This run uses the ASAP7 PDK with modified .lib files. The gates' delay, capacitance and power values were changed, so the results differ from those of the original ASAP7. The other PDK files (.lef, .gds, wire RC) are unchanged.

## config.mk

```make
export PLATFORM = asap7
export DESIGN_NAME = bc_rx_transfer_flat
export DESIGN_NICKNAME = d
export VERILOG_FILES = /design/src/rtl/bc_rx_transfer_if.sv /design/src/rtl/bc_rx_transfer.sv /design/src/flat_wrapper.sv
export SDC_FILE = /design/constraint.sdc
export NUM_CORES = 1
export LEC_CHECK = 0
export ABC_AREA = 1
export BUFFER_PORTS_ARGS = -buffer_cell BUFx2_ASAP7_75t_R
export CORE_MARGIN = 1.2
export CORE_UTILIZATION = 52
export CORNER = TC
export DETAILED_ROUTE_END_ITERATION = 10
export PLACE_DENSITY_LB_ADDON = 0.15
export SYNTH_ARGS = -nofsm -noshare
export SYNTH_HDL_FRONTEND = slang
export SYNTH_SLANG_ARGS = --single-unit
export TC_NLDM_LIB_FILES = /design/modified/asap7sc7p5t_AO_RVT_TT_nldm_211120.lib /design/modified/asap7sc7p5t_INVBUF_RVT_TT_nldm_220122.lib /design/modified/asap7sc7p5t_OA_RVT_TT_nldm_211120.lib /design/modified/asap7sc7p5t_SIMPLE_RVT_TT_nldm_211120.lib /design/modified/asap7sc7p5t_SEQ_RVT_TT_nldm_220123.lib
```

## constraint.sdc

```tcl
# times in ps, capacitances in fF
create_clock -name clk -period 332 [get_ports clk]
set_input_delay 33.2 -clock clk [delete_from_list [all_inputs] [get_ports clk]]
set_output_delay 33.2 -clock clk [all_outputs]
set_load 3 [all_outputs]
```

## src/rtl/bc_rx_transfer_if.sv

```systemverilog
// -----------------------------------------------------------------------------
// bc_rx_transfer_if
//
// Link-side bundle of the BC "RT -> BC" transfer engine: the word path to the
// Manchester encoder, the word path from the Manchester decoder, and the write
// port of the local 32x16 receive buffer.
//
// Handshake semantics (all signals synchronous to the engine clock):
//   tx_ready  one-cycle strobe from the engine; tx_data/tx_cd are valid in
//             that cycle and tx_data/tx_cd hold afterwards. There is no
//             back-pressure on the strobe itself: the engine only issues a word
//             when the encoder is known idle, and it tracks completion by
//             watching tx_busy go high and then low again.
//   rx_valid  one-cycle strobe from the decoder; rx_data/rx_cd/p_error are
//             valid only in that cycle. At most one word per cycle, and
//             back-to-back strobes are legal.
//   mem_we    one-cycle write strobe from the engine; mem_addr/mem_data are
//             valid in that cycle. The buffer always accepts the write.
//
// Modports:
//   master  the transfer engine (drives tx_*, mem_*; samples tx_busy, rx_*)
//   slave   encoder/decoder/buffer side (the opposite directions)
// -----------------------------------------------------------------------------
interface bc_rx_transfer_if;
  // Encoder side
  logic [15:0] tx_data;
  logic        tx_cd;
  logic        tx_ready;
  logic        tx_busy;
  // Decoder side
  logic [15:0] rx_data;
  logic        rx_cd;
  logic        rx_valid;
  logic        p_error;
  // Receive buffer write port
  logic [4:0]  mem_addr;
  logic [15:0] mem_data;
  logic        mem_we;

  modport master (
    output tx_data,
    output tx_cd,
    output tx_ready,
    input  tx_busy,
    input  rx_data,
    input  rx_cd,
    input  rx_valid,
    input  p_error,
    output mem_addr,
    output mem_data,
    output mem_we
  );

  modport slave (
    input  tx_data,
    input  tx_cd,
    input  tx_ready,
    output tx_busy,
    output rx_data,
    output rx_cd,
    output rx_valid,
    output p_error,
    input  mem_addr,
    input  mem_data,
    input  mem_we
  );
endinterface

```

## src/rtl/bc_rx_transfer.sv

```systemverilog
// -----------------------------------------------------------------------------
// bc_rx_transfer
//
// Bus-controller side MKIO (GOST 52070) "RT -> BC" transfer engine. A start
// pulse latches the target RT address, subaddress and word count, sends a
// transmit command word, waits for the encoder to finish, then waits for the
// RT status word and stores the following data words into a 32x16 buffer.
//
// Ports:
//   clk          system clock, rising edge
//   reset_n      asynchronous active-low reset
//   start        one-cycle request, accepted only while idle (busy=0)
//   rt_addr      target RT address, latched on an accepted start
//   sub_addr     subaddress, latched on an accepted start
//   word_cnt     data word count (0 encodes 32), latched on an accepted start
//   link         encoder / decoder / buffer bundle (master side)
//   status_word  last status word received
//   busy         transaction in progress
//   done         one-cycle end-of-transaction pulse
//   err_timeout  no status word / data word inside the response window
//   err_parity   parity error on the status word or a data word
//   err_addr     status word carries a different RT address
//   err_format   command/status sync seen where a data word was expected
//   dbg_state    current FSM state (debug visibility)
//
// All outputs are registered: every output reflects the decision taken in the
// previous state, so mem_we follows the rx_valid cycle by one edge and done
// follows the last write / error detection by one edge.
// -----------------------------------------------------------------------------
module bc_rx_transfer #(
  parameter logic [15:0] RESP_TIMEOUT = 16'd200
) (
  input  logic                    clk,
  input  logic                    reset_n,
  input  logic                    start,
  input  logic [4:0]              rt_addr,
  input  logic [4:0]              sub_addr,
  input  logic [4:0]              word_cnt,
  bc_rx_transfer_if.master        link,
  output logic [15:0]             status_word,
  output logic                    busy,
  output logic                    done,
  output logic                    err_timeout,
  output logic                    err_parity,
  output logic                    err_addr,
  output logic                    err_format,
  output logic [2:0]              dbg_state
);

  typedef enum logic [2:0] {
    S_IDLE        = 3'd0,
    S_SEND_CMD    = 3'd1,
    S_WAIT_TX     = 3'd2,
    S_WAIT_STATUS = 3'd3,
    S_RX_DATA     = 3'd4,
    S_DONE        = 3'd5
  } state_e;

  state_e      state_q, state_d;

  // Latched transaction parameters
  logic [4:0]  rt_q, rt_d;
  logic [4:0]  sub_q, sub_d;
  logic [4:0]  wc_q, wc_d;
  logic [5:0]  n_q, n_d;            // effective word count, 1..32

  // Working counters
  logic [4:0]  idx_q, idx_d;        // buffer address of the next data word
  logic [15:0] timer_q, timer_d;    // silent cycles left in the response window
  logic        tx_seen_q, tx_seen_d;

  // Registered outputs
  logic [15:0] tx_data_q, tx_data_d;
  logic        tx_cd_q, tx_cd_d;
  logic        tx_ready_q, tx_ready_d;
  logic [4:0]  mem_addr_q, mem_addr_d;
  logic [15:0] mem_data_q, mem_data_d;
  logic        mem_we_q, mem_we_d;
  logic [15:0] status_q, status_d;
  logic        busy_q, busy_d;
  logic        done_q, done_d;
  logic        err_timeout_q, err_timeout_d;
  logic        err_parity_q, err_parity_d;
  logic        err_addr_q, err_addr_d;
  logic        err_format_q, err_format_d;

  logic        timer_expired;
  logic        last_word;

  // The timer is loaded with RESP_TIMEOUT and counts silent cycles down; it
  // expires on the cycle that would take it from 1 to 0, so the engine gives
  // up after exactly RESP_TIMEOUT silent cycles and done appears
  // RESP_TIMEOUT+1 edges after the window opened. A zero window expires on
  // the first silent cycle.
  assign timer_expired = (timer_q <= 16'd1);

  // n_q is never 0, so n_q - 1 does not wrap.
  assign last_word = ({1'b0, idx_q} == (n_q - 6'd1));

  // ---------------------------------------------------------------------------
  // State register
  // ---------------------------------------------------------------------------
  always_ff @(posedge clk or negedge reset_n) begin
    if (!reset_n) begin
      state_q <= S_IDLE;
    end else begin
      state_q <= state_d;
    end
  end

  // ---------------------------------------------------------------------------
  // Next state and next register values
  // ---------------------------------------------------------------------------
  always_comb begin
    state_d       = state_q;
    rt_d          = rt_q;
    sub_d         = sub_q;
    wc_d          = wc_q;
    n_d           = n_q;
    idx_d         = idx_q;
    timer_d       = timer_q;
    tx_seen_d     = tx_seen_q;
    tx_data_d     = tx_data_q;
    tx_cd_d       = tx_cd_q;
    tx_ready_d    = 1'b0;
    mem_addr_d    = mem_addr_q;
    mem_data_d    = mem_data_q;
    mem_we_d      = 1'b0;
    status_d      = status_q;
    busy_d        = busy_q;
    done_d        = 1'b0;
    err_timeout_d = err_timeout_q;
    err_parity_d  = err_parity_q;
    err_addr_d    = err_addr_q;
    err_format_d  = err_format_q;

    case (state_q)
      S_IDLE: begin
        if (start) begin
          rt_d          = rt_addr;
          sub_d         = sub_addr;
          wc_d          = word_cnt;
          n_d           = (word_cnt == 5'd0) ? 6'd32 : {1'b0, word_cnt};
          err_timeout_d = 1'b0;
          err_parity_d  = 1'b0;
          err_addr_d    = 1'b0;
          err_format_d  = 1'b0;
          busy_d        = 1'b1;
          state_d       = S_SEND_CMD;
        end
      end

      S_SEND_CMD: begin
        // Transmit command word: RT address, T/R=1 (RT transmits), subaddress,
        // raw word count field (0 stays 0 on the wire).
        tx_data_d  = {rt_q, 1'b1, sub_q, wc_q};
        tx_cd_d    = 1'b1;
        tx_ready_d = 1'b1;
        tx_seen_d  = 1'b0;
        state_d    = S_WAIT_TX;
      end

      S_WAIT_TX: begin
        // The response window opens only once the encoder has actually
        // started and then finished the command word.
        if (link.tx_busy) begin
          tx_seen_d = 1'b1;
        end else if (tx_seen_q) begin
          timer_d = RESP_TIMEOUT;
          idx_d   = 5'd0;
          state_d = S_WAIT_STATUS;
        end
      end

      S_WAIT_STATUS: begin
        // A data-sync word here is noise: it neither answers nor stops the
        // response window.
        if (link.rx_valid && link.rx_cd) begin
          status_d = link.rx_data;
          if (link.p_error) begin
            err_parity_d = 1'b1;
            state_d      = S_DONE;
          end else if (link.rx_data[15:11] != rt_q) begin
            err_addr_d = 1'b1;
            state_d    = S_DONE;
          end else begin
            timer_d = RESP_TIMEOUT;
            state_d = S_RX_DATA;
          end
        end else if (timer_expired) begin
          err_timeout_d = 1'b1;
          state_d       = S_DONE;
        end else begin
          timer_d = timer_q - 16'd1;
        end
      end

      S_RX_DATA: begin
        if (link.rx_valid) begin
          if (link.rx_cd) begin
            err_format_d = 1'b1;
            state_d      = S_DONE;
          end else begin
            // A word with bad parity is still stored so the host can inspect
            // it; the transfer then stops.
            mem_addr_d = idx_q;
            mem_data_d = link.rx_data;
            mem_we_d   = 1'b1;
            timer_d    = RESP_TIMEOUT;
            if (link.p_error) begin
              err_parity_d = 1'b1;
              state_d      = S_DONE;
            end else if (last_word) begin
              state_d = S_DONE;
            end else begin
              idx_d = idx_q + 5'd1;
            end
          end
        end else if (timer_expired) begin
          err_timeout_d = 1'b1;
          state_d       = S_DONE;
        end else begin
          timer_d = timer_q - 16'd1;
        end
      end

      S_DONE: begin
        done_d  = 1'b1;
        busy_d  = 1'b0;
        state_d = S_IDLE;
      end

      default: begin
        state_d = S_IDLE;
      end
    endcase
  end

  // ---------------------------------------------------------------------------
  // Datapath and output registers
  // ---------------------------------------------------------------------------
  always_ff @(posedge clk or negedge reset_n) begin
    if (!reset_n) begin
      rt_q          <= 5'd0;
      sub_q         <= 5'd0;
      wc_q          <= 5'd0;
      n_q           <= 6'd0;
      idx_q         <= 5'd0;
      timer_q       <= 16'd0;
      tx_seen_q     <= 1'b0;
      tx_data_q     <= 16'd0;
      tx_cd_q       <= 1'b0;
      tx_ready_q    <= 1'b0;
      mem_addr_q    <= 5'd0;
      mem_data_q    <= 16'd0;
      mem_we_q      <= 1'b0;
      status_q      <= 16'd0;
      busy_q        <= 1'b0;
      done_q        <= 1'b0;
      err_timeout_q <= 1'b0;
      err_parity_q  <= 1'b0;
      err_addr_q    <= 1'b0;
      err_format_q  <= 1'b0;
    end else begin
      rt_q          <= rt_d;
      sub_q         <= sub_d;
      wc_q          <= wc_d;
      n_q           <= n_d;
      idx_q         <= idx_d;
      timer_q       <= timer_d;
      tx_seen_q     <= tx_seen_d;
      tx_data_q     <= tx_data_d;
      tx_cd_q       <= tx_cd_d;
      tx_ready_q    <= tx_ready_d;
      mem_addr_q    <= mem_addr_d;
      mem_data_q    <= mem_data_d;
      mem_we_q      <= mem_we_d;
      status_q      <= status_d;
      busy_q        <= busy_d;
      done_q        <= done_d;
      err_timeout_q <= err_timeout_d;
      err_parity_q  <= err_parity_d;
      err_addr_q    <= err_addr_d;
      err_format_q  <= err_format_d;
    end
  end

  // ---------------------------------------------------------------------------
  // Output mapping
  // ---------------------------------------------------------------------------
  assign link.tx_data  = tx_data_q;
  assign link.tx_cd    = tx_cd_q;
  assign link.tx_ready = tx_ready_q;
  assign link.mem_addr = mem_addr_q;
  assign link.mem_data = mem_data_q;
  assign link.mem_we   = mem_we_q;

  assign status_word   = status_q;
  assign busy          = busy_q;
  assign done          = done_q;
  assign err_timeout   = err_timeout_q;
  assign err_parity    = err_parity_q;
  assign err_addr      = err_addr_q;
  assign err_format    = err_format_q;
  assign dbg_state     = state_q;

endmodule

```

## src/flat_wrapper.sv

```systemverilog
// flat-port wrapper written by rule: the top's interface ports become plain ports
module bc_rx_transfer_flat 
#(
  parameter logic [15:0] RESP_TIMEOUT = 16'd200
)
  (clk, reset_n, start, rt_addr, sub_addr, word_cnt, status_word, busy, done, err_timeout, err_parity, err_addr, err_format, dbg_state, link_tx_data, link_tx_cd, link_tx_ready, link_tx_busy, link_rx_data, link_rx_cd, link_rx_valid, link_p_error, link_mem_addr, link_mem_data, link_mem_we);
  bc_rx_transfer_if link_i ();
  input  logic clk;
  input  logic reset_n;
  input  logic start;
  input  logic [4:0] rt_addr;
  input  logic [4:0] sub_addr;
  input  logic [4:0] word_cnt;
  output logic [15:0] status_word;
  output logic busy;
  output logic done;
  output logic err_timeout;
  output logic err_parity;
  output logic err_addr;
  output logic err_format;
  output logic [2:0] dbg_state;
  output wire logic [$bits(link_i.tx_data)-1:0] link_tx_data;
  output wire logic [$bits(link_i.tx_cd)-1:0] link_tx_cd;
  output wire logic [$bits(link_i.tx_ready)-1:0] link_tx_ready;
  input wire logic [$bits(link_i.tx_busy)-1:0] link_tx_busy;
  input wire logic [$bits(link_i.rx_data)-1:0] link_rx_data;
  input wire logic [$bits(link_i.rx_cd)-1:0] link_rx_cd;
  input wire logic [$bits(link_i.rx_valid)-1:0] link_rx_valid;
  input wire logic [$bits(link_i.p_error)-1:0] link_p_error;
  output wire logic [$bits(link_i.mem_addr)-1:0] link_mem_addr;
  output wire logic [$bits(link_i.mem_data)-1:0] link_mem_data;
  output wire logic [$bits(link_i.mem_we)-1:0] link_mem_we;
  assign link_tx_data = link_i.tx_data;
  assign link_tx_cd = link_i.tx_cd;
  assign link_tx_ready = link_i.tx_ready;
  assign link_i.tx_busy = link_tx_busy;
  assign link_i.rx_data = link_rx_data;
  assign link_i.rx_cd = link_rx_cd;
  assign link_i.rx_valid = link_rx_valid;
  assign link_i.p_error = link_p_error;
  assign link_mem_addr = link_i.mem_addr;
  assign link_mem_data = link_i.mem_data;
  assign link_mem_we = link_i.mem_we;
  bc_rx_transfer #(.RESP_TIMEOUT(RESP_TIMEOUT)) u_core (.clk(clk), .reset_n(reset_n), .start(start), .rt_addr(rt_addr), .sub_addr(sub_addr), .word_cnt(word_cnt), .link(link_i), .status_word(status_word), .busy(busy), .done(done), .err_timeout(err_timeout), .err_parity(err_parity), .err_addr(err_addr), .err_format(err_format), .dbg_state(dbg_state));
endmodule
```

## asap7_excerpts/config.mk

```make
# Some lines of asap7/config.mk
# The design's config.mk overrides what is set with ?=.
export DONT_USE_CELLS          = *x1p*_ASAP7* *xp*_ASAP7*
export DONT_USE_CELLS          += SDF* ICG*
export IO_PLACER_H             ?= M4
export IO_PLACER_V             ?= M5
export MIN_ROUTING_LAYER       ?= M2
export MIN_CLK_ROUTING_LAYER   ?= M4
export MAX_ROUTING_LAYER       ?= M7
```

## asap7_excerpts/tech.lef

```lef
# Some lines of asap7/lef/asap7_tech_1x_201209.lef
LAYER M1
  TYPE ROUTING ;
  DIRECTION VERTICAL ;
  PITCH 0.036 ;
  WIDTH 0.018 ;
END M1
LAYER M2
  TYPE ROUTING ;
  DIRECTION HORIZONTAL ;
  WIDTH 0.018 ;
  PITCH 0.045 0.036 ;
END M2
LAYER M3
  TYPE ROUTING ;
  DIRECTION VERTICAL ;
  PITCH 0.036 ;
  WIDTH 0.018 ;
END M3
LAYER M4
  TYPE ROUTING ;
  DIRECTION HORIZONTAL ;
  PITCH 0.048 ;
  WIDTH 0.024 ;
END M4
LAYER M5
  TYPE ROUTING ;
  DIRECTION VERTICAL ;
  PITCH 0.048 ;
  WIDTH 0.024 ;
END M5
LAYER M6
  TYPE ROUTING ;
  DIRECTION HORIZONTAL ;
  PITCH 0.064 ;
  WIDTH 0.032 ;
END M6
LAYER M7
  TYPE ROUTING ;
  DIRECTION VERTICAL ;
  PITCH 0.064 ;
  WIDTH 0.032 ;
  TYPE ROUTING ;
  DIRECTION VERTICAL ;
END M7
# Some lines of asap7/lef/asap7sc7p5t_28_R_1x_220121a.lef
SITE asap7sc7p5t
  CLASS CORE ;
  SIZE 0.054 BY 0.270 ;
END asap7sc7p5t
```

## asap7_excerpts/setRC.tcl

```tcl
# Some lines of asap7/setRC.tcl
# kohm/um and fF/um, for estimates until the routed wires are extracted.
set_layer_rc -layer M2 -resistance 4.62311E-02 -capacitance 1.84542E-01
set_layer_rc -layer M3 -resistance 3.63251E-02 -capacitance 1.53955E-01
set_layer_rc -layer M4 -resistance 2.03083E-02 -capacitance 1.89434E-01
set_layer_rc -layer M5 -resistance 1.93005E-02 -capacitance 1.71593E-01
set_layer_rc -layer M6 -resistance 1.18619E-02 -capacitance 1.76146E-01
set_layer_rc -layer M7 -resistance 1.25311E-02 -capacitance 1.47030E-01
set_wire_rc -signal -resistance 3.23151E-02 -capacitance 1.73323E-01
set_wire_rc -clock -resistance 5.13971E-02 -capacitance 1.44549E-01
```

## asap7_excerpts/modified/cells.lib

```liberty
/* modified .lib (not the original values) */
/* An excerpt, not the whole library; the values are the modified ones that the flow read. Cells:
   for some kinds of gate, the type with the most total area after synthesis (run 1). Some cells of
   the worst setup path after layout (run 1) are included. Delay tables are given for some arcs of
   that path, cut to the rows and columns near its slews and loads. The other tables are samples,
   cut to their first index points. All files have the units and conditions of the first. Other
   cells, attributes and tables are omitted. */
/* /design/modified/asap7sc7p5t_AO_RVT_TT_nldm_211120.lib (modified) */
library (asap7sc7p5t_AO_RVT_TT_nldm_211120) {
  delay_model : table_lookup;
  capacitive_load_unit (1,ff);
  leakage_power_unit : "1pW";
  time_unit : "1ps";
  voltage_unit : "1V";
  nom_voltage : 0.7;
  lu_table_template (delay_template_7x7_x1) {
    variable_1 : input_net_transition;
    variable_2 : total_output_net_capacitance;
  }
  power_lut_template (power_template_7x7_x1) {
    variable_1 : input_transition_time;
    variable_2 : total_output_net_capacitance;
  }
  cell (AO21x1_ASAP7_75t_R) {
    area : 0.08748;
    leakage_power () {
      value : 120.12;
    }
    pin (Y) {
      direction : output;
      function : "(A1 * A2) + (B)";
      max_capacitance : 46.08;
      timing () {
        related_pin : "A1";
        timing_sense : positive_unate;
        timing_type : combinational;
        cell_rise (delay_template_7x7_x1) {
          index_1 ("5, 10");
          index_2 ("0.72, 1.44");
          values ( \
            "24.9062, 29.7946", \
            "26.5611, 31.4472" \
          );
        }
      }
      internal_power () {
        related_pin : "B";
        when : "(!A1 * !A2)";
        rise_power (power_template_7x7_x1) {
          index_1 ("5, 10, 20");
          index_2 ("0.72, 1.44");
          values ( \
            "0.116233, 0.120895", \
            "0.111449, 0.115848", \
            "0.106761, 0.110469" \
          );
        }
      }
    }
    pin (A1) {
      direction : input;
      capacitance : 0.811796;
      rise_capacitance : 0.811796;
      fall_capacitance : 0.799319;
    }
    pin (A2) {
      direction : input;
      capacitance : 0.832229;
      rise_capacitance : 0.832229;
      fall_capacitance : 0.831631;
    }
    pin (B) {
      direction : input;
      capacitance : 0.833276;
      rise_capacitance : 0.824185;
      fall_capacitance : 0.833276;
    }
  }
}
/* /design/modified/asap7sc7p5t_INVBUF_RVT_TT_nldm_220122.lib (modified) */
library (asap7sc7p5t_INVBUF_RVT_TT_nldm_211120) {
  lu_table_template (delay_template_7x7_x1) {
    variable_1 : input_net_transition;
    variable_2 : total_output_net_capacitance;
  }
  cell (BUFx2_ASAP7_75t_R) {
    area : 0.0729;
    leakage_power () {
      value : 135.062;
    }
    pin (Y) {
      direction : output;
      function : "A";
      max_capacitance : 92.16;
    }
    pin (A) {
      direction : input;
      capacitance : 0.560993;
      rise_capacitance : 0.560993;
      fall_capacitance : 0.560941;
    }
  }
  cell (BUFx6f_ASAP7_75t_R) {
    area : 0.1458;
    pin (Y) {
      direction : output;
      function : "A";
      max_capacitance : 184.32;
      timing () {
        related_pin : "A";
        timing_sense : positive_unate;
        timing_type : combinational;
        cell_fall (delay_template_7x7_x1) {
          index_1 ("20, 40");
          index_2 ("2.88, 5.76");
          values ( \
            "29.3394, 32.4009", \
            "37.6377, 40.8512" \
          );
        }
      }
    }
    pin (A) {
      direction : input;
      capacitance : 1.26301;
      rise_capacitance : 1.26177;
      fall_capacitance : 1.26301;
    }
  }
  cell (INVx1_ASAP7_75t_R) {
    area : 0.04374;
    leakage_power () {
      value : 76.7382;
    }
    pin (Y) {
      direction : output;
      function : "!A";
      max_capacitance : 46.08;
      timing () {
        related_pin : "A";
        timing_sense : negative_unate;
        timing_type : combinational;
        cell_rise (delay_template_7x7_x1) {
          index_1 ("5, 10");
          index_2 ("0.72, 1.44, 2.88");
          values ( \
            "9.67001, 13.7777, 21.8057", \
            "12.1791, 16.2623, 24.2381" \
          );
        }
      }
    }
    pin (A) {
      direction : input;
      capacitance : 0.632327;
      rise_capacitance : 0.632327;
      fall_capacitance : 0.63204;
    }
  }
}
/* /design/modified/asap7sc7p5t_OA_RVT_TT_nldm_211120.lib (modified) */
library (asap7sc7p5t_OA_RVT_TT_nldm_211120) {
  lu_table_template (delay_template_7x7_x1) {
    variable_1 : input_net_transition;
    variable_2 : total_output_net_capacitance;
  }
  cell (OAI21x1_ASAP7_75t_R) {
    area : 0.11664;
    leakage_power () {
      value : 203.123;
    }
    pin (Y) {
      direction : output;
      function : "(!A1 * !A2) + (!B)";
      max_capacitance : 46.08;
      timing () {
        related_pin : "A2";
        timing_sense : negative_unate;
        timing_type : combinational;
        cell_rise (delay_template_7x7_x1) {
          index_1 ("20, 40");
          index_2 ("2.88, 5.76");
          values ( \
            "28.7987, 42.9033", \
            "35.1645, 49.6374" \
          );
        }
      }
    }
    pin (A1) {
      direction : input;
      capacitance : 1.35713;
      rise_capacitance : 1.35713;
      fall_capacitance : 1.3384;
    }
    pin (A2) {
      direction : input;
      capacitance : 1.16205;
      rise_capacitance : 1.16205;
      fall_capacitance : 1.16195;
    }
    pin (B) {
      direction : input;
      capacitance : 1.52584;
      rise_capacitance : 1.52323;
      fall_capacitance : 1.52584;
    }
  }
}
/* /design/modified/asap7sc7p5t_SIMPLE_RVT_TT_nldm_211120.lib (modified) */
library (asap7sc7p5t_SIMPLE_RVT_TT_nldm_211120) {
  lu_table_template (delay_template_7x7_x1) {
    variable_1 : input_net_transition;
    variable_2 : total_output_net_capacitance;
  }
  power_lut_template (power_template_7x7_x1) {
    variable_1 : input_transition_time;
    variable_2 : total_output_net_capacitance;
  }
  cell (AND2x2_ASAP7_75t_R) {
    area : 0.08748;
    leakage_power () {
      value : 215.692;
    }
    pin (Y) {
      direction : output;
      function : "(A * B)";
      max_capacitance : 92.16;
      timing () {
        related_pin : "A";
        timing_sense : positive_unate;
        timing_type : combinational;
        cell_rise (delay_template_7x7_x1) {
          index_1 ("5, 10, 20");
          index_2 ("1.44, 2.88, 5.76");
          values ( \
            "19.6216, 23.2398, 29.5261", \
            "20.8447, 24.452, 30.7625", \
            "23.1758, 26.7769, 33.0713" \
          );
        }
      }
    }
    pin (A) {
      direction : input;
      capacitance : 0.550992;
      rise_capacitance : 0.550992;
      fall_capacitance : 0.535917;
    }
    pin (B) {
      direction : input;
      capacitance : 0.600007;
      rise_capacitance : 0.599668;
      fall_capacitance : 0.600007;
    }
  }
  cell (NAND2x1_ASAP7_75t_R) {
    area : 0.08748;
    leakage_power () {
      value : 80.2872;
    }
    pin (Y) {
      direction : output;
      function : "(!A) + (!B)";
      max_capacitance : 46.08;
    }
    pin (A) {
      direction : input;
      capacitance : 1.40606;
      rise_capacitance : 1.40606;
      fall_capacitance : 1.35464;
    }
    pin (B) {
      direction : input;
      capacitance : 1.40627;
      rise_capacitance : 1.40416;
      fall_capacitance : 1.40627;
    }
  }
  cell (NAND2x2_ASAP7_75t_R) {
    area : 0.1458;
    pin (Y) {
      direction : output;
      function : "(!A) + (!B)";
      max_capacitance : 92.16;
      timing () {
        related_pin : "A";
        timing_sense : negative_unate;
        timing_type : combinational;
        cell_rise (delay_template_7x7_x1) {
          index_1 ("40, 80");
          index_2 ("1.44, 2.88, 5.76");
          values ( \
            "19.2833, 23.0079, 29.1984", \
            "26.3017, 31.56, 39.9001" \
          );
        }
      }
      timing () {
        related_pin : "B";
        timing_sense : negative_unate;
        timing_type : combinational;
        cell_rise (delay_template_7x7_x1) {
          index_1 ("10, 20");
          index_2 ("1.44, 2.88, 5.76, 11.52");
          values ( \
            "9.36845, 12.1446, 17.4924, 28.0458", \
            "12.2402, 15.3966, 20.7493, 31.2568" \
          );
        }
      }
    }
    pin (A) {
      direction : input;
      capacitance : 2.72931;
      rise_capacitance : 2.72931;
      fall_capacitance : 2.62351;
    }
    pin (B) {
      direction : input;
      capacitance : 2.89612;
      rise_capacitance : 2.89416;
      fall_capacitance : 2.89612;
    }
  }
  cell (NOR2x1_ASAP7_75t_R) {
    area : 0.08748;
    leakage_power () {
      value : 73.8565;
    }
    pin (Y) {
      direction : output;
      function : "(!A * !B)";
      max_capacitance : 46.08;
      internal_power () {
        related_pin : "B";
        rise_power (power_template_7x7_x1) {
          index_1 ("5, 10");
          index_2 ("0.72, 1.44");
          values ( \
            "0.19615, 0.199994", \
            "0.189931, 0.195846" \
          );
        }
      }
    }
    pin (A) {
      direction : input;
      capacitance : 1.1015;
      rise_capacitance : 1.06012;
      fall_capacitance : 1.1015;
    }
    pin (B) {
      direction : input;
      capacitance : 1.1189;
      rise_capacitance : 1.1189;
      fall_capacitance : 1.11618;
    }
  }
  cell (NOR3x1_ASAP7_75t_R) {
    area : 0.16038;
    pin (Y) {
      direction : output;
      function : "(!A * !B * !C)";
      max_capacitance : 46.08;
      timing () {
        related_pin : "A";
        timing_sense : negative_unate;
        timing_type : combinational;
        cell_fall (delay_template_7x7_x1) {
          index_1 ("20, 40");
          index_2 ("0.72, 1.44");
          values ( \
            "11.6336, 14.3417", \
            "15.1472, 18.7279" \
          );
        }
      }
    }
    pin (A) {
      direction : input;
      capacitance : 1.44742;
      rise_capacitance : 1.44742;
      fall_capacitance : 1.44404;
    }
    pin (B) {
      direction : input;
      capacitance : 1.40603;
      rise_capacitance : 1.34967;
      fall_capacitance : 1.40603;
    }
    pin (C) {
      direction : input;
      capacitance : 1.35872;
      rise_capacitance : 1.29641;
      fall_capacitance : 1.35872;
    }
  }
  cell (OR3x1_ASAP7_75t_R) {
    area : 0.08748;
    leakage_power () {
      value : 82.9807;
    }
    pin (Y) {
      direction : output;
      function : "(A) + (B) + (C)";
      max_capacitance : 46.08;
      timing () {
        related_pin : "A";
        timing_sense : positive_unate;
        timing_type : combinational;
        cell_rise (delay_template_7x7_x1) {
          index_1 ("5, 10");
          index_2 ("0.72, 1.44");
          values ( \
            "20.7553, 25.5294", \
            "23.3694, 28.1344" \
          );
        }
      }
    }
    pin (A) {
      direction : input;
      capacitance : 0.792622;
      rise_capacitance : 0.792622;
      fall_capacitance : 0.789812;
    }
    pin (B) {
      direction : input;
      capacitance : 0.741103;
      rise_capacitance : 0.725936;
      fall_capacitance : 0.741103;
    }
    pin (C) {
      direction : input;
      capacitance : 0.741486;
      rise_capacitance : 0.724904;
      fall_capacitance : 0.741486;
    }
  }
  cell (TIEHIx1_ASAP7_75t_R) {
    area : 0.04374;
    leakage_power () {
      value : 0.832991;
    }
    pin (H) {
      direction : output;
      function : "1";
    }
  }
  cell (XOR2x2_ASAP7_75t_R) {
    area : 0.16038;
    leakage_power () {
      value : 224.937;
    }
    pin (Y) {
      direction : output;
      function : "(A * !B) + (!A * B)";
      max_capacitance : 92.16;
      timing () {
        related_pin : "A";
        timing_sense : positive_unate;
        timing_type : combinational;
        when : "!B";
        cell_rise (delay_template_7x7_x1) {
          index_1 ("5, 10");
          index_2 ("1.44, 2.88");
          values ( \
            "35.3879, 41.3895", \
            "37.2411, 43.2386" \
          );
        }
      }
    }
    pin (A) {
      direction : input;
      capacitance : 1.2155;
      rise_capacitance : 1.10767;
      fall_capacitance : 1.2155;
    }
    pin (B) {
      direction : input;
      capacitance : 1.28308;
      rise_capacitance : 1.28308;
      fall_capacitance : 1.27292;
    }
  }
}
/* /design/modified/asap7sc7p5t_SEQ_RVT_TT_nldm_220123.lib (modified) */
library (asap7sc7p5t_SEQ_RVT_TT_nldm_220123) {
  lu_table_template (delay_template_7x7) {
    variable_1 : input_net_transition;
    variable_2 : total_output_net_capacitance;
  }
  power_lut_template (passive_power_template_7x1) {
    variable_1 : input_transition_time;
  }
  cell (DFFASRHQNx1_ASAP7_75t_R) {
    area : 0.37908;
    leakage_power () {
      value : 334.724;
    }
    pin (QN) {
      direction : output;
      function : "IQN";
      max_capacitance : 46.08;
      timing () {
        related_pin : "CLK";
        timing_sense : non_unate;
        timing_type : rising_edge;
        cell_fall (delay_template_7x7) {
          index_1 ("40, 80, 160");
          index_2 ("5.76, 11.52");
          values ( \
            "95.0658, 117.568", \
            "103.619, 126.125", \
            "115.278, 137.765" \
          );
        }
      }
    }
    pin (CLK) {
      direction : input;
      capacitance : 0.486044;
      rise_capacitance : 0.486044;
      fall_capacitance : 0.484151;
      internal_power () {
        when : "(!D * !RESETN * !SETN * !QN)";
        rise_power (passive_power_template_7x1) {
          index_1 ("5, 10, 20");
          values ( \
            "0.280365, 0.277313, 0.272189" \
          );
        }
      }
    }
    pin (D) {
      direction : input;
      capacitance : 0.589763;
      rise_capacitance : 0.589763;
      fall_capacitance : 0.586693;
    }
    pin (RESETN) {
      direction : input;
      capacitance : 0.776779;
      rise_capacitance : 0.776779;
      fall_capacitance : 0.77419;
    }
    pin (SETN) {
      direction : input;
      capacitance : 1.13342;
      rise_capacitance : 1.1311;
      fall_capacitance : 1.13342;
    }
    ff (IQN,IQNN) {
      clear : "!SETN";
      clocked_on : "CLK";
      next_state : "!D";
      preset : "!RESETN";
    }
  }
}
```

The following results are with the modified .lib, not the original.
Word level (Yosys, flattened, before mapping)

Cells that the tools add are included.

Register bits: 108
Output and inout bits: 65
Input port bits: 38

Reduce and logical (&&, ||, !) cells: 22
Bitwise logic cells: 1
$add $sub $neg: 3
Multiplexer cells: 55
Equality and inequality tests: 25
Magnitude comparators: 1

Operator list:

| kind                                                                   | number |
|---|---|
| 16-bit two-way mux                                                     | 8 |
| 16-bit one-hot mux with 3 select lines                                 | 1 |
| 3-bit two-way mux                                                      | 10 |
| 5-bit two-way mux                                                      | 6 |
| 2-bit != test, second input constant                                   | 11 |
| 1-bit two-way mux                                                      | 21 |
| 16-bit by 1-bit <= comparator with 1-bit output, second input constant | 1 |
| 16-bit by 1-bit subtractor with 16-bit output, second input constant   | 1 |
| 3-bit one-hot mux with 5 select lines                                  | 1 |
| 4-bit AND reduction                                                    | 3 |
| 5-bit one-hot mux with 2 select lines                                  | 1 |
| 5-bit AND reduction                                                    | 2 |
| 2-bit nonzero test                                                     | 5 |
| 3-bit != test, second input constant                                   | 3 |
| 1-bit one-hot mux with 2 select lines                                  | 4 |
| 2-bit AND reduction                                                    | 4 |
| 7-bit AND reduction                                                    | 1 |
| 3-bit by 2-bit equality test with 1-bit output, second input constant  | 2 |
| 3-bit equality test, second input constant                             | 2 |
| 5-bit by 6-bit equality test with 1-bit output                         | 1 |
| 6-bit two-way mux                                                      | 1 |
| 2-bit by 1-bit != test with 1-bit output, second input constant        | 3 |
| 1-bit one-hot mux with 3 select lines                                  | 2 |
| 6-bit AND reduction                                                    | 1 |
| other kinds (11)                                                       | 12 |

Longest topological paths before layout

Gate-level depths: netlist (run 1).

Depth in word-level cells: 7
Mapped depth: 13

Worst setup path after synthesis (run 1)

No wires, ideal clock.

Path type: register to register
From: reg u_core.state_q[1] (netlist: u_core.dbg_state[1])
To: reg u_core.timer_q[6]
Buffers on the path: 2
Required time: 302.3 ps
Setup time: 29.7 ps
Slack: -19.7 ps
Data arrival time: 322.0 ps
Cell stages (with the launch flop): 14
Cells stage by stage: DFFASRHQNx1 BUFx6f NAND2x2 NOR2x2 INVx8 NAND2x2 NOR2x1 NOR2x2 NAND2x2 INVx4 NAND2x2 BUFx12f NAND2x1 OAI21x1

Cells in the longest elaborated chain, start to end: 3
Elaborated cells on any way between the ends: 11
Those cells by class: 8 x eq/ne; 1 x mux; 2 x reduce/logical

RTL lines:

| item                                                                                  | RTL line              | text |
|---|---|---|
| start: declaration                                                                    | bc_rx_transfer.sv:59  | `state_e state_q, state_d;` |
| start signal: assignment                                                              | bc_rx_transfer.sv:107 | `state_q <= state_d;` |
| 3-bit by 2-bit equality test with 1-bit output or 3-bit equality test (tied branches) | bc_rx_transfer.sv:137 | `case (state_q)` |
| 3-bit != test (no line) (tied with other cells)                                       | -                     |  |
| 6-bit AND reduction (no line)                                                         | -                     |  |
| end signal: assignment                                                                | bc_rx_transfer.sv:270 | `timer_q <= timer_d;` |
| end: declaration                                                                      | bc_rx_transfer.sv:69  | `logic [15:0] timer_q, timer_d;` |

Several ways; a longest one is shown, not always the timed one.
A chain may end at the register's enable or synchronous reset.

Final worst setup path (run 1)

From: reg u_core.state_q[0] (netlist: u_core.dbg_state[0])
To: reg u_core.idx_q[1]

Cells in the longest elaborated chain, start to end: 3
Elaborated cells on any way between the ends: 11
Those cells by class: 8 x eq/ne; 1 x mux; 2 x reduce/logical

RTL lines:

| item                                                                                  | RTL line              | text |
|---|---|---|
| 3-bit equality test or 3-bit by 2-bit equality test with 1-bit output (tied branches) | bc_rx_transfer.sv:137 |  |
| 2-bit != test (no line) (tied with other cells)                                       | -                     |  |
| 7-bit AND reduction (no line)                                                         | -                     |  |
| end signal: assignment                                                                | bc_rx_transfer.sv:269 | `idx_q <= idx_d;` |
| end: declaration                                                                      | bc_rx_transfer.sv:68  | `logic [4:0] idx_q, idx_d;` |

Several ways; a longest one is shown, not always the timed one.

Cells and area after synthesis (run 1), for the excerpt's cell types

Instances and area:

| cell             | number | area (sq um) |
|---|---|---|
| DFFASRHQNx1      | 102    | 38.666 |
| NOR2x1           | 139    | 12.160 |
| AO21x1           | 72     | 6.299 |
| INVx1            | 92     | 4.024 |
| NAND2x1          | 35     | 3.062 |
| NOR3x1           | 15     | 2.406 |
| AND2x2           | 21     | 1.837 |
| OAI21x1          | 14     | 1.633 |
| BUFx2            | 13     | 0.948 |
| NAND2x2          | 6      | 0.875 |
| BUFx6f           | 3      | 0.437 |
| OR3x1            | 4      | 0.350 |
| XOR2x2           | 2      | 0.321 |
| TIEHIx1          | 1      | 0.044 |
| other types (20) | 67     | 7.319 |
| all cells        | 586    | 80.380 |

Worst setup path after layout (run 1), arc by arc

Loads are pin plus wire capacitance. Wire resistance can move a delay away from a plain table lookup.

Path type: register to register
Launch clock arrival: 96.7 ps

Arcs:

| cell        | pins    | edge in and out | wire delay to the input (ps) | input transition (ps) | load (fF) | arc delay (ps) | output arrival (ps) |
|---|---|---|---|---|---|---|---|
| DFFASRHQNx1 | CLK->QN | rise->fall      | 0.0                          | 43.2                  | 7.26      | 101.1          | 197.8 |
| NAND2x2     | A->Y    | fall->rise      | 0.9                          | 71.6                  | 2.91      | 29.8           | 228.5 |
| NOR2x2      | A->Y    | rise->fall      | 0.2                          | 30.6                  | 8.60      | 25.7           | 254.4 |
| BUFx6f      | A->Y    | fall->fall      | 0.9                          | 34.9                  | 3.60      | 36.3           | 291.6 |
| NAND2x2     | B->Y    | fall->rise      | 0.2                          | 13.3                  | 3.24      | 13.8           | 305.6 |
| NOR2x2      | B->Y    | rise->fall      | 0.4                          | 20.4                  | 5.61      | 17.4           | 323.4 |
| OAI21x1     | A2->Y   | fall->rise      | 0.4                          | 24.2                  | 3.66      | 33.8           | 357.6 |
| BUFx3       | A->Y    | rise->rise      | 0.3                          | 50.9                  | 4.51      | 44.6           | 402.5 |
| NOR3x1      | A->Y    | rise->fall      | 0.4                          | 26.0                  | 1.14      | 14.4           | 417.3 |
| NOR2x1      | A->Y    | fall->rise      | 0.1                          | 16.9                  | 0.77      | 11.5           | 428.9 |

Data arrival time: 429.0 ps
Required time: 412.3 ps
Slack: -16.7 ps

The following results are with the modified .lib, not the original.
==> results of run 1 <==
## kinds of logic (layout without fill, tap and decap cells)
logic type	count (synthesis)	after routing	synth area share [%]
xor+xnor	3	3	0.5986
other cells	1	102	0.05442
buf+inv	121	375	8.362
simple gates	251	252	29.77
compound gates	108	108	13.11
flops	102	102	48.10
## sequential cells by signal, summed over array words and instances, names as in the netlist, 2 cells and up
register / flops
u_core.link.mem_data: 16
u_core.link.tx_data: 16
u_core.status_word: 16
u_core.timer_q: 16
u_core.idx_q: 5
u_core.link.mem_addr: 5
u_core.rt_q: 5
u_core.sub_q: 5
u_core.wc_q: 4
u_core.dbg_state: 3
u_core.n_q: 2
## worst min-delay path by stage
| stage | startpoint | end | slack [ps] | cells past startpoint |
|---|---|---|---|---|
| CTS | link_rx_data[11] | u_core.status_word[11] | 0.7 | 3 |
| detailed placement | u_core.link.tx_data[10] | u_core.link.tx_data[10] | 59 | 1 |
| floorplan | reset_n | u_core.busy | 11 | 0 |
| finish | word_cnt[4] | u_core.n_q[4] | 5 | 4 |
| global route | word_cnt[4] | u_core.n_q[4] | 1 | 4 |
| global placement | u_core.link.tx_data[10] | u_core.link.tx_data[10] | 59 | 1 |
## routing by layer
layer | share of wire (%) | routed length, um | global-route usage, % | vias up
M1 | - | - | - | 2402
M2 | 35 | 589 | 19.02 | 3293
M3 | 53 | 902 | 20.59 | 303
M4 | 7.0 | 119 | 2.229 | 77
M5 | 4.6 | 77 | 3.622 | 0
M6 | 0 | 0 | 0 | 0
M7 | 0 | 0 | 0 | -
## worst max-delay path, cell delays in order, from the launching register on
cell and delay (ps):
DFFASRHQNx1 101, NAND2x2 30, NOR2x2 26, BUFx6f 36, NAND2x2 14, NOR2x2 17, OAI21x1 34, BUFx3 45
NOR3x1 14, NOR2x1 12
## placed cells by master, fill, tap and decap left out, types with 12 or more instances in the layout
cell type,synthesis,final
AND2x2,21,21
AND3x1,18,17
AO21x1,72,72
BUFx2,13,168
BUFx3,3,64
BUFx6f,3,21
DFFASRHQNx1,102,102
INVx1,92,90
NAND2x1,35,34
NOR2x1,139,127
NOR2x2,7,19
NOR3x1,15,15
OA21x2,12,12
OAI21x1,14,14
TIEHIx1,1,102
## power groups by stage
stage	Clock (mW)	Combinational [mW]	Sequential, mW
floorplan	0	0.948	0.721
global placement	0	1.30	0.726
detailed placement	0	1.31	0.730
CTS	0.257	1.40	0.715
global route	0.266	1.49	0.728
finish	0.253	1.43	0.719
## stage by stage
stage                     std cells  cell area [sq um]  power, mW  hold slack [ps]  setup TNS (ps)
after detailed placement        932              100.1      2.042            59.39          -770.9
after CTS                      1026              109.6      2.370           0.6500          -321.4
final                          1032              111.3      2.405            4.651          -316.7
after floorplan                 687              84.80      1.669            11.19          -160.6
after global placement          932              100.1      2.024            59.38          -486.1
after global routing           1032              111.3      2.486            1.341          -761.2
## timing repair
item	CTS	global route
setup buffers	7	4
setup endpoints to repair	64	85
endpoints found under the hold margin	84	2
gates cloned	4	0
hold buffers	67	2
pin swaps	23	12
gates resized for setup	27	28
## cell type report
class                      instances  area [sq um]  area share, %
clock buffer                      11         1.443          1.297
sequential                       102         38.67          34.75
clock inverter                     5         1.108         0.9958
tie                              102         4.461          4.009
timing repair buffer             260         22.38          20.11
inverter                          99         4.724          4.245
multi-input combinational        363         35.87          32.23
tap                               90         2.624          2.358
==> results.toml, run 1 <==
[floorplanning]
start_util_pct = 53.50
row_count = 45
die_y_um = 14.83
fp.dieArea_sq_um = 220.0
dieWidth_um = 14.83
pin_count = 103
core-area_sq_um = 150.2

[outcome]
violations = "setup timing"
outcome = "finished, violations left"

[placement]
io_buffers = 102
place.gp.congestion = 0.5475
preCtsSetupSlack_ps = -28.34
hpwl_um = 1239

[cells_and_area]
finalNetCount = 975
n_antenna_cell = 0
layout-area-overhead-vs-synth_pct = 38.44
final_layout_size_suffix_gt1_share_pct = 37.37
nFillCells = 776
fin_util_pct = 74.06

[critical_path]
reg2regPathDepth = 9
cp-end-kind = "register"
startpoint_type = "register"
rrSetupSlack_ps = -17
critPathKind = "register to register"
timing.rr.start = "u_core.dbg_state[0]"
arrival_ps = 429
timing.rr.end = "u_core.idx_q[1]"
cp-startpoint = "u_core.dbg_state[0]"
cp.required_ps = 412
critical_path.endpoint = "u_core.idx_q[1]"
crit_path_max_fanout = 5

[drt]
num_vias = 6075
first_pass_iters = 3
ant_nets = 0
drcViolationCount = 0
drt-vias-per-instance = 5.887
drt-initial-drc-count = 101
wl_per_cell_um = 1.637
totalWireLength_um = 1689

[timing]
final_max_slew_viol_count = 0
fmax_ghz = 2.868
worst_slack_ps = -16.71
tightest_slew_ps = 226.5
finalCriticalPeriod_ps = 348.7
relSlewSlack_pct = 29.23
min_period_over_period_pct = 105.0
rsz0062_at_grt = "true"
setup_viol = 47
finClkSkew_ps = 7.390
finalHoldViolCount = 0

[power_and_ir_drop]
p_int_mw = 1.373
vdd_drop_max_mv = 5.334
p_clk_share_pct = 10.5
combPwrFrac_pct = 59.6
p_switching_mw = 1.032
power-per-cell-area_mw_per_mm2 = 21620
p_leak_nw = 93.10
swShare_pct = 42.92
pwr-share-seq_pct = 29.9

[synthesis]
synth_most_common_cell = "NOR2x1"
synthTopCellsByArea = "DFFASRHQNx1, NOR2x1, AO21x1"
synth_cell_type_count = 34
yosysSeqAreaShare_pct = 48.10
ys_ff_latch = 102
synth_cells = 586
syn_avg_cell_area_sq_um = 0.1372
synthesis.area_sq_um = 80.38
yosys_warnings = 1
synth_commonest_cells = "NOR2x1, DFFASRHQNx1, INVx1, AO21x1, NAND2x1"
synth_ff_type = "DFFASRHQNx1"
synth_top_cell_by_area = "DFFASRHQNx1"
async_flop_share_pct = 100.0
synth_top_area_share_pct = 48.10

[clock_tree]
clockBufferDepth = 2
path_clk_slew_ps = 43
cts_tree = "built"
cts_sinks = 102
cts_made_buffers = 9
ctsHtreeMaxLevel = 3
root_buffer = "BUFx4"
clock_latency_ps = 98

[grt]
grt_max_degree = 34
grt_overflow = 0
grt_usage_pct = 9.376
grt_pass1_vias = 6078
grt_pass1_wl_um = 2751

[min_path]
hold_path_class = "input port to register"

[run]
maxCapViolCount = 0
Power figures use the tool's default switching activity.
==> run 2: changes to the inputs <==
--- a/config.mk
+++ b/config.mk
@@ -8,7 +8,7 @@
 export ABC_AREA = 1
 export BUFFER_PORTS_ARGS = -buffer_cell BUFx2_ASAP7_75t_R
 export CORE_MARGIN = 1.2
-export CORE_UTILIZATION = 52
+export CORE_UTILIZATION = 37
 export CORNER = TC
 export DETAILED_ROUTE_END_ITERATION = 10
 export PLACE_DENSITY_LB_ADDON = 0.15
The following results are with the modified .lib, not the original.
==> run 2 against run 1 <==
Against the previous run:
- the run still ends with setup timing unresolved
- die area increased by 34%
- global-route usage shrank 2.1 points
- routed wire length up 2.3%
- combinational power increased by 5%
- largest cell class unchanged
- maximum frequency decreased by 2.0%
- cell area rose by 1.7%
- setup slack got worse by 7.1 ps
- worst hold slack improved by 3.4 ps
- sequential cell count did not move
- critical path type unchanged
- critical endpoint is now u_core.timer_q[5]
- cell count increased by 2.1%
==> results.toml, run 2 (synthesis gave the netlist of run 1 again) <==
[outcome]
violations = "setup timing"
outcome = "finished, violations left"

[placement]
dpl_cell_area_sq_um = 101.2
preCtsSetupSlack_ps = -29.17
hpwl_um = 1292
io_buffers = 102
place.gp.congestion = 0.5389

[critical_path]
arrival_ps = 435
crit_path_max_fanout = 4
max_stage_delay_ps = 98
critPathKind = "register to register"
cp.required_ps = 412
path_cells = "BUFx3 > NOR2x2 > OA21x2 > NOR2x1 > NAND2x2 > INVx5 > BUFx6f > AO21x1 > NAND2x1"
slowest_stage = "DFFASRHQNx1"
startpoint_type = "register"
cp-end-kind = "register"

[clock_tree]
ctsHtreeMaxLevel = 3
cts_made_buffers = 9
clock_latency_ps = 98
clockBufferDepth = 2
root_buffer = "BUFx4"
path_clk_slew_ps = 44
cts_sinks = 102
cts_tree = "built"

[grt]
grt_usage_pct = 7.265
grt_pass1_wl_um = 2834
grt_max_degree = 45
grt_pass1_vias = 6078
grt_overflow = 0

[drt]
routed.top_layer = "M5"
wl_per_cell_um = 1.639
wl_m3_um = 896
num_vias = 6025
wl_m2_um = 672
drcViolationCount = 0
drt-initial-drc-count = 74
ant_nets = 0
first_pass_iters = 3
totalWireLength_um = 1728
drt-vias-per-instance = 5.716
wl_m4_um = 97

[timing]
relSlewSlack_pct = 55.29
finalHoldViolCount = 0
worst_slack_ps = -23.78
min_period_over_period_pct = 107.2
rsz0062_at_grt = "true"
finalCriticalPeriod_ps = 355.8
tightest_slew_ps = 143.1
fmax_ghz = 2.811
finClkSkew_ps = 7.672
final_max_slew_viol_count = 0
tns_ps = -417.5
setup_viol = 42

[floorplanning]
dieWidth_um = 17.14
die_y_um = 17.14
core-area_sq_um = 214.2
fp.dieArea_sq_um = 293.7
pin_count = 103
start_util_pct = 37.53
row_count = 54

[cells_and_area]
final_layout_size_suffix_gt1_share_pct = 38.05
n_antenna_cell = 0
final_cell_mix = "BUFx2, NOR2x1, DFFASRHQNx1, TIEHIx1, INVx1"
postLayoutCellArea_sq_um = 113.1
layout-area-overhead-vs-synth_pct = 40.76
fin_util_pct = 52.83
mostFrequentLayoutCell = "BUFx2"
finalNetCount = 980

[power_and_ir_drop]
p_leak_nw = 94.86
p_total_mw = 2.475
vdd_drop_max_mv = 5.349
power-per-cell-area_mw_per_mm2 = 21880

[min_path]
hold_path_class = "input port to register"

[run]
maxCapViolCount = 0
[run 2: cell types whose count changed in the layout (fill, tap and decap cells not counted), sizes merged]
| cell | before | now |
|---|---|---|
| BUF | 271 | 277 |
| INV | 101 | 99 |
[run 2: metrics by stage]
step                      hold slack, ps  instances
after floorplan                    11.19        687
after global placement             59.29        953
after detailed placement           59.34        953
after CTS                         0.9486       1044
after global routing              0.8782       1054
final                              8.019       1054
[run 2: power by group]
| group | switching, mW | internal, mW |
|---|---|---|
| clock network | 0.136 | 0.124 |
| registers | 0.131 | 0.585 |
| logic | 0.773 | 0.726 |
| total | 1.04 | 1.44 |
[run 2: metal layers]
layer,up-vias,GRT usage [%]
M2,3301,15.36
M3,236,15.88
M5,0,2.236
M4,77,1.726
M1,2411,-
M7,-,0
M6,0,0
[run 2: worst paths after layout]
path / from / end / slack [ps] / cells past startpoint
max: u_core.dbg_state[1] / u_core.timer_q[5] / -24 / 9
min: link_rx_data[13] / u_core.link.mem_data[13] / 8 / 3
max in group asynchronous: reset_n / u_core.dbg_state[1] / 244 / 4
min reg2reg: u_core.link.tx_data[10] / u_core.link.tx_data[10] / 57 / 1
min in group asynchronous: reset_n / u_core.status_word[2] / 27 / 4
max reg2reg: u_core.dbg_state[1] / u_core.timer_q[5] / -24 / 9
[run 2: final cells by class]
class | count | area, sq um
Clock buffer | 12 | 1.618
Inverter | 99 | 4.753
Clock inverter | 3 | 0.9623
Tap cell | 108 | 3.149
Timing Repair Buffer | 265 | 23.33
Tie cell | 102 | 4.461
Sequential cell | 102 | 38.67
Multi-Input combinational cell | 363 | 36.20
Fill cell | 1163 | 101.0
[run 2: repair_timing]
item	CTS	global route
pin swaps	11	22
gates cloned	4	1
endpoints found under the setup margin	45	84
setup buffers	6	7
hold endpoints to repair	73	6
hold buffers	66	3
gates resized for setup	28	40
[run 2: worst max-delay path, delay by kind of cell (launching register included)]
family	cells	cell delay (ps)
DFF	1	98
buffers and inverters	3	98
AOI/OAI and AO/OA	2	74
and+or+nand+nor	4	67
==> run 3: changes to the inputs <==
--- a/config.mk
+++ b/config.mk
@@ -7,10 +7,11 @@
 export LEC_CHECK = 0
 export ABC_AREA = 1
 export BUFFER_PORTS_ARGS = -buffer_cell BUFx2_ASAP7_75t_R
-export CORE_MARGIN = 1.2
+export CORE_MARGIN = 1
 export CORE_UTILIZATION = 37
 export CORNER = TC
 export DETAILED_ROUTE_END_ITERATION = 10
+export GPL_TIMING_DRIVEN = 0
 export PLACE_DENSITY_LB_ADDON = 0.15
 export SYNTH_ARGS = -nofsm -noshare
 export SYNTH_HDL_FRONTEND = slang
==> constraint.sdc (replaced) <==
# times in ps, capacitances in fF
create_clock -name clk -period 360 [get_ports clk]
set_input_delay 36 -clock clk [delete_from_list [all_inputs] [get_ports clk]]
set_output_delay 36 -clock clk [all_outputs]
set_load 3 [all_outputs]
The following results are with the modified .lib, not the original.
==> run 3 against run 2 <==
Against the previous run:
- the flow now finishes without violations
- sequential cell count stayed put
- register-to-register slack better by 27 ps
- worst hold slack got worse by 3.7 ps
- cell area down 6.6%
- die area fell by 4.6%
- first-iteration DRC count rose by 31%
- cell count down 5.3%
- routed wire length decreased by 2.2%
- maximum frequency is 0.15% lower
- critical path type unchanged
- largest cell class unchanged
==> results.toml, run 3 (synthesis gave the netlist of run 1 again) <==
[cells_and_area]
postLayoutCellArea_sq_um = 105.6
finalNetCount = 923
mostFrequentLayoutCell = "BUFx2"
layout-area-overhead-vs-synth_pct = 31.43
n_antenna_cell = 0
fin_util_pct = 49.33
final_layout_size_suffix_gt1_share_pct = 32.58
final_cell_mix = "BUFx2, NOR2x1, DFFASRHQNx1, TIEHIx1, INVx1"
nFillCells = 1178

[critical_path]
path_common_cell = "NAND2x2"
critPathKind = "register to register"
timing.rr.start = "u_core.dbg_state[1]"
max_stage_delay_ps = 71
slowest_stage = "DFFASRHQNx1"
arrival_ps = 437
cp-end-kind = "register"
startpoint_type = "register"
crit_path_max_fanout = 5
cp.required_ps = 441
cp-startpoint = "u_core.dbg_state[1]"
path_cells = "BUFx6f > NAND2x2 > NOR2x2 > INVx8 > NAND2x2 > NOR2x1 > NOR2x2 > NAND2x2 > INVx4 > NAND2x2 > BUFx6f > NOR2x2 > NOR3x1"

[timing]
rsz0062_at_grt = "true"
final_max_slew_viol_count = 0
worst_slack_ps = 3.669
relSlewSlack_pct = 71.61
min_period_over_period_pct = 98.98
fmax_ghz = 2.806
tightest_slew_ps = 90.84
finalHoldViolCount = 0
worst_hold_slack_ps = 4.298
finalCriticalPeriod_ps = 356.3
tns_ps = 0
setup_viol = 0
finClkSkew_ps = 7.797

[power_and_ir_drop]
p_int_mw = 1.160
p_leak_nw = 82.43
swShare_pct = 43.95
combPwrFrac_pct = 56.1
power-per-cell-area_mw_per_mm2 = 19590
vdd_drop_max_mv = 4.754
p_switching_uw = 909.5
p_clk_share_pct = 11.8
pwr-share-seq_pct = 32.1

[floorplanning]
die_y_um = 16.74
start_util_pct = 37.53
core-area_sq_um = 214.2
row_count = 54
pin_count = 103
fp.dieArea_sq_um = 280.2
dieWidth_um = 16.74

[clock_tree]
root_buffer = "BUFx4"
cts_tree = "built"
clockBufferDepth = 2
ctsHtreeMaxLevel = 3
cts_made_buffers = 9
cts_sinks = 102
path_clk_slew_ps = 43
clock_latency_ps = 98

[placement]
io_buffers = 102
dpl_cell_area_sq_um = 96.49
hpwl_um = 1281
preCtsSetupSlack_ps = -17.26
place.gp.congestion = 0.5578

[drt]
num_vias = 5888
routed.top_layer = "M5"
wl_per_cell_um = 1.693
wl_m3_um = 867
totalWireLength_um = 1690
first_pass_iters = 3
wl_m4_um = 102
drcViolationCount = 0
wl_m2_um = 659
drt-vias-per-instance = 5.900
drt-initial-drc-count = 97
ant_nets = 0

[grt]
grt_max_degree = 37
grt_usage_pct = 7.459
grt_pass1_wl_um = 2739
grt_pass1_vias = 5865
grt_overflow = 0

[min_path]
min-delay-start = "word_cnt[1]"
hold_path_class = "input port to register"

[run]
maxCapViolCount = 0

[outcome]
outcome = "completed"
run 3: changes by cell type in the layout (fill, tap and decap cells not counted), moves of 3 or more:
| cell | previous run | this run |
|---|---|---|
| BUFx3 | 65 | 17 |
| BUFx6f | 25 | 8 |
| NOR2x1 | 122 | 136 |
| NOR2x2 | 24 | 10 |
| BUFx2 | 167 | 178 |
| BUFx12f | 4 | 1 |
| BUFx16f | 1 | 4 |
| INVx2 | 1 | 4 |
| INVx5 | 3 | 0 |
run 3: final timing paths:
kind	endpoint	slack (ps)	cells past startpoint
worst max register to register	u_core.timer_q[14]	4	13
max in group asynchronous	u_core.timer_q[9]	255	5
min in group asynchronous	u_core.status_word[8]	14	4
worst min-delay path	u_core.wc_q[1]	4	3
worst min register to register	u_core.link.tx_data[10]	57	1
worst max-delay path	u_core.timer_q[14]	4	13
run 3: through the flow:
stage / power [mW] / cells
2_1_floorplan: 1.539 / 687
4_1_cts: 2.057 / 988
6_report: 2.069 / 998
5_1_grt: 2.147 / 998
3_5_place_dp: 1.762 / 900
3_3_place_gp: 1.749 / 897
run 3: layout make-up:
class	count	area, sq um	area share [%]
clock inverter	3	0.5540	0.5244
timing repair buffer	187	15.03	14.23
tap	108	3.149	2.981
multi-input combinational	362	35.24	33.36
tie	102	4.461	4.223
clock buffer	13	1.706	1.615
inverter	99	4.593	4.347
sequential	102	38.67	36.60
buffer	22	2.245	2.125
run 3: power groups by stage:
stage | Combinational [mW] | Sequential, mW | Clock, mW
finish | 1.16 | 0.664 | 0.243
global route | 1.22 | 0.675 | 0.257
CTS | 1.14 | 0.666 | 0.248
detailed placement | 1.08 | 0.680 | 0
global placement | 1.07 | 0.680 | 0
floorplan | 0.874 | 0.665 | 0
run 3: what timing repair did:
action,CTS,global route
setup endpoints to repair,26,26
setup buffers,9,9
hold buffers,62,1
pin swaps,2,4
gates resized for setup,7,5
cloned,1,0
hold endpoints to repair,106,1
run 3: critical path: cells and delay by family (launching register included):
kind                   cells  cell delay, ps
buffers and inverters      4             113
flip-flops                 1              71
AND/OR/NAND/NOR            9             149
run 3: routing by layer:
| layer | vias to the layer above | GRT usage (%) |
|---|---|---|
| M3 | 273 | 15.73 |
| M5 | 0 | 2.276 |
| M1 | 2297 | - |
| M7 | - | 0 |
| M2 | 3241 | 16.49 |
| M6 | 0 | 0 |
| M4 | 77 | 1.877 |
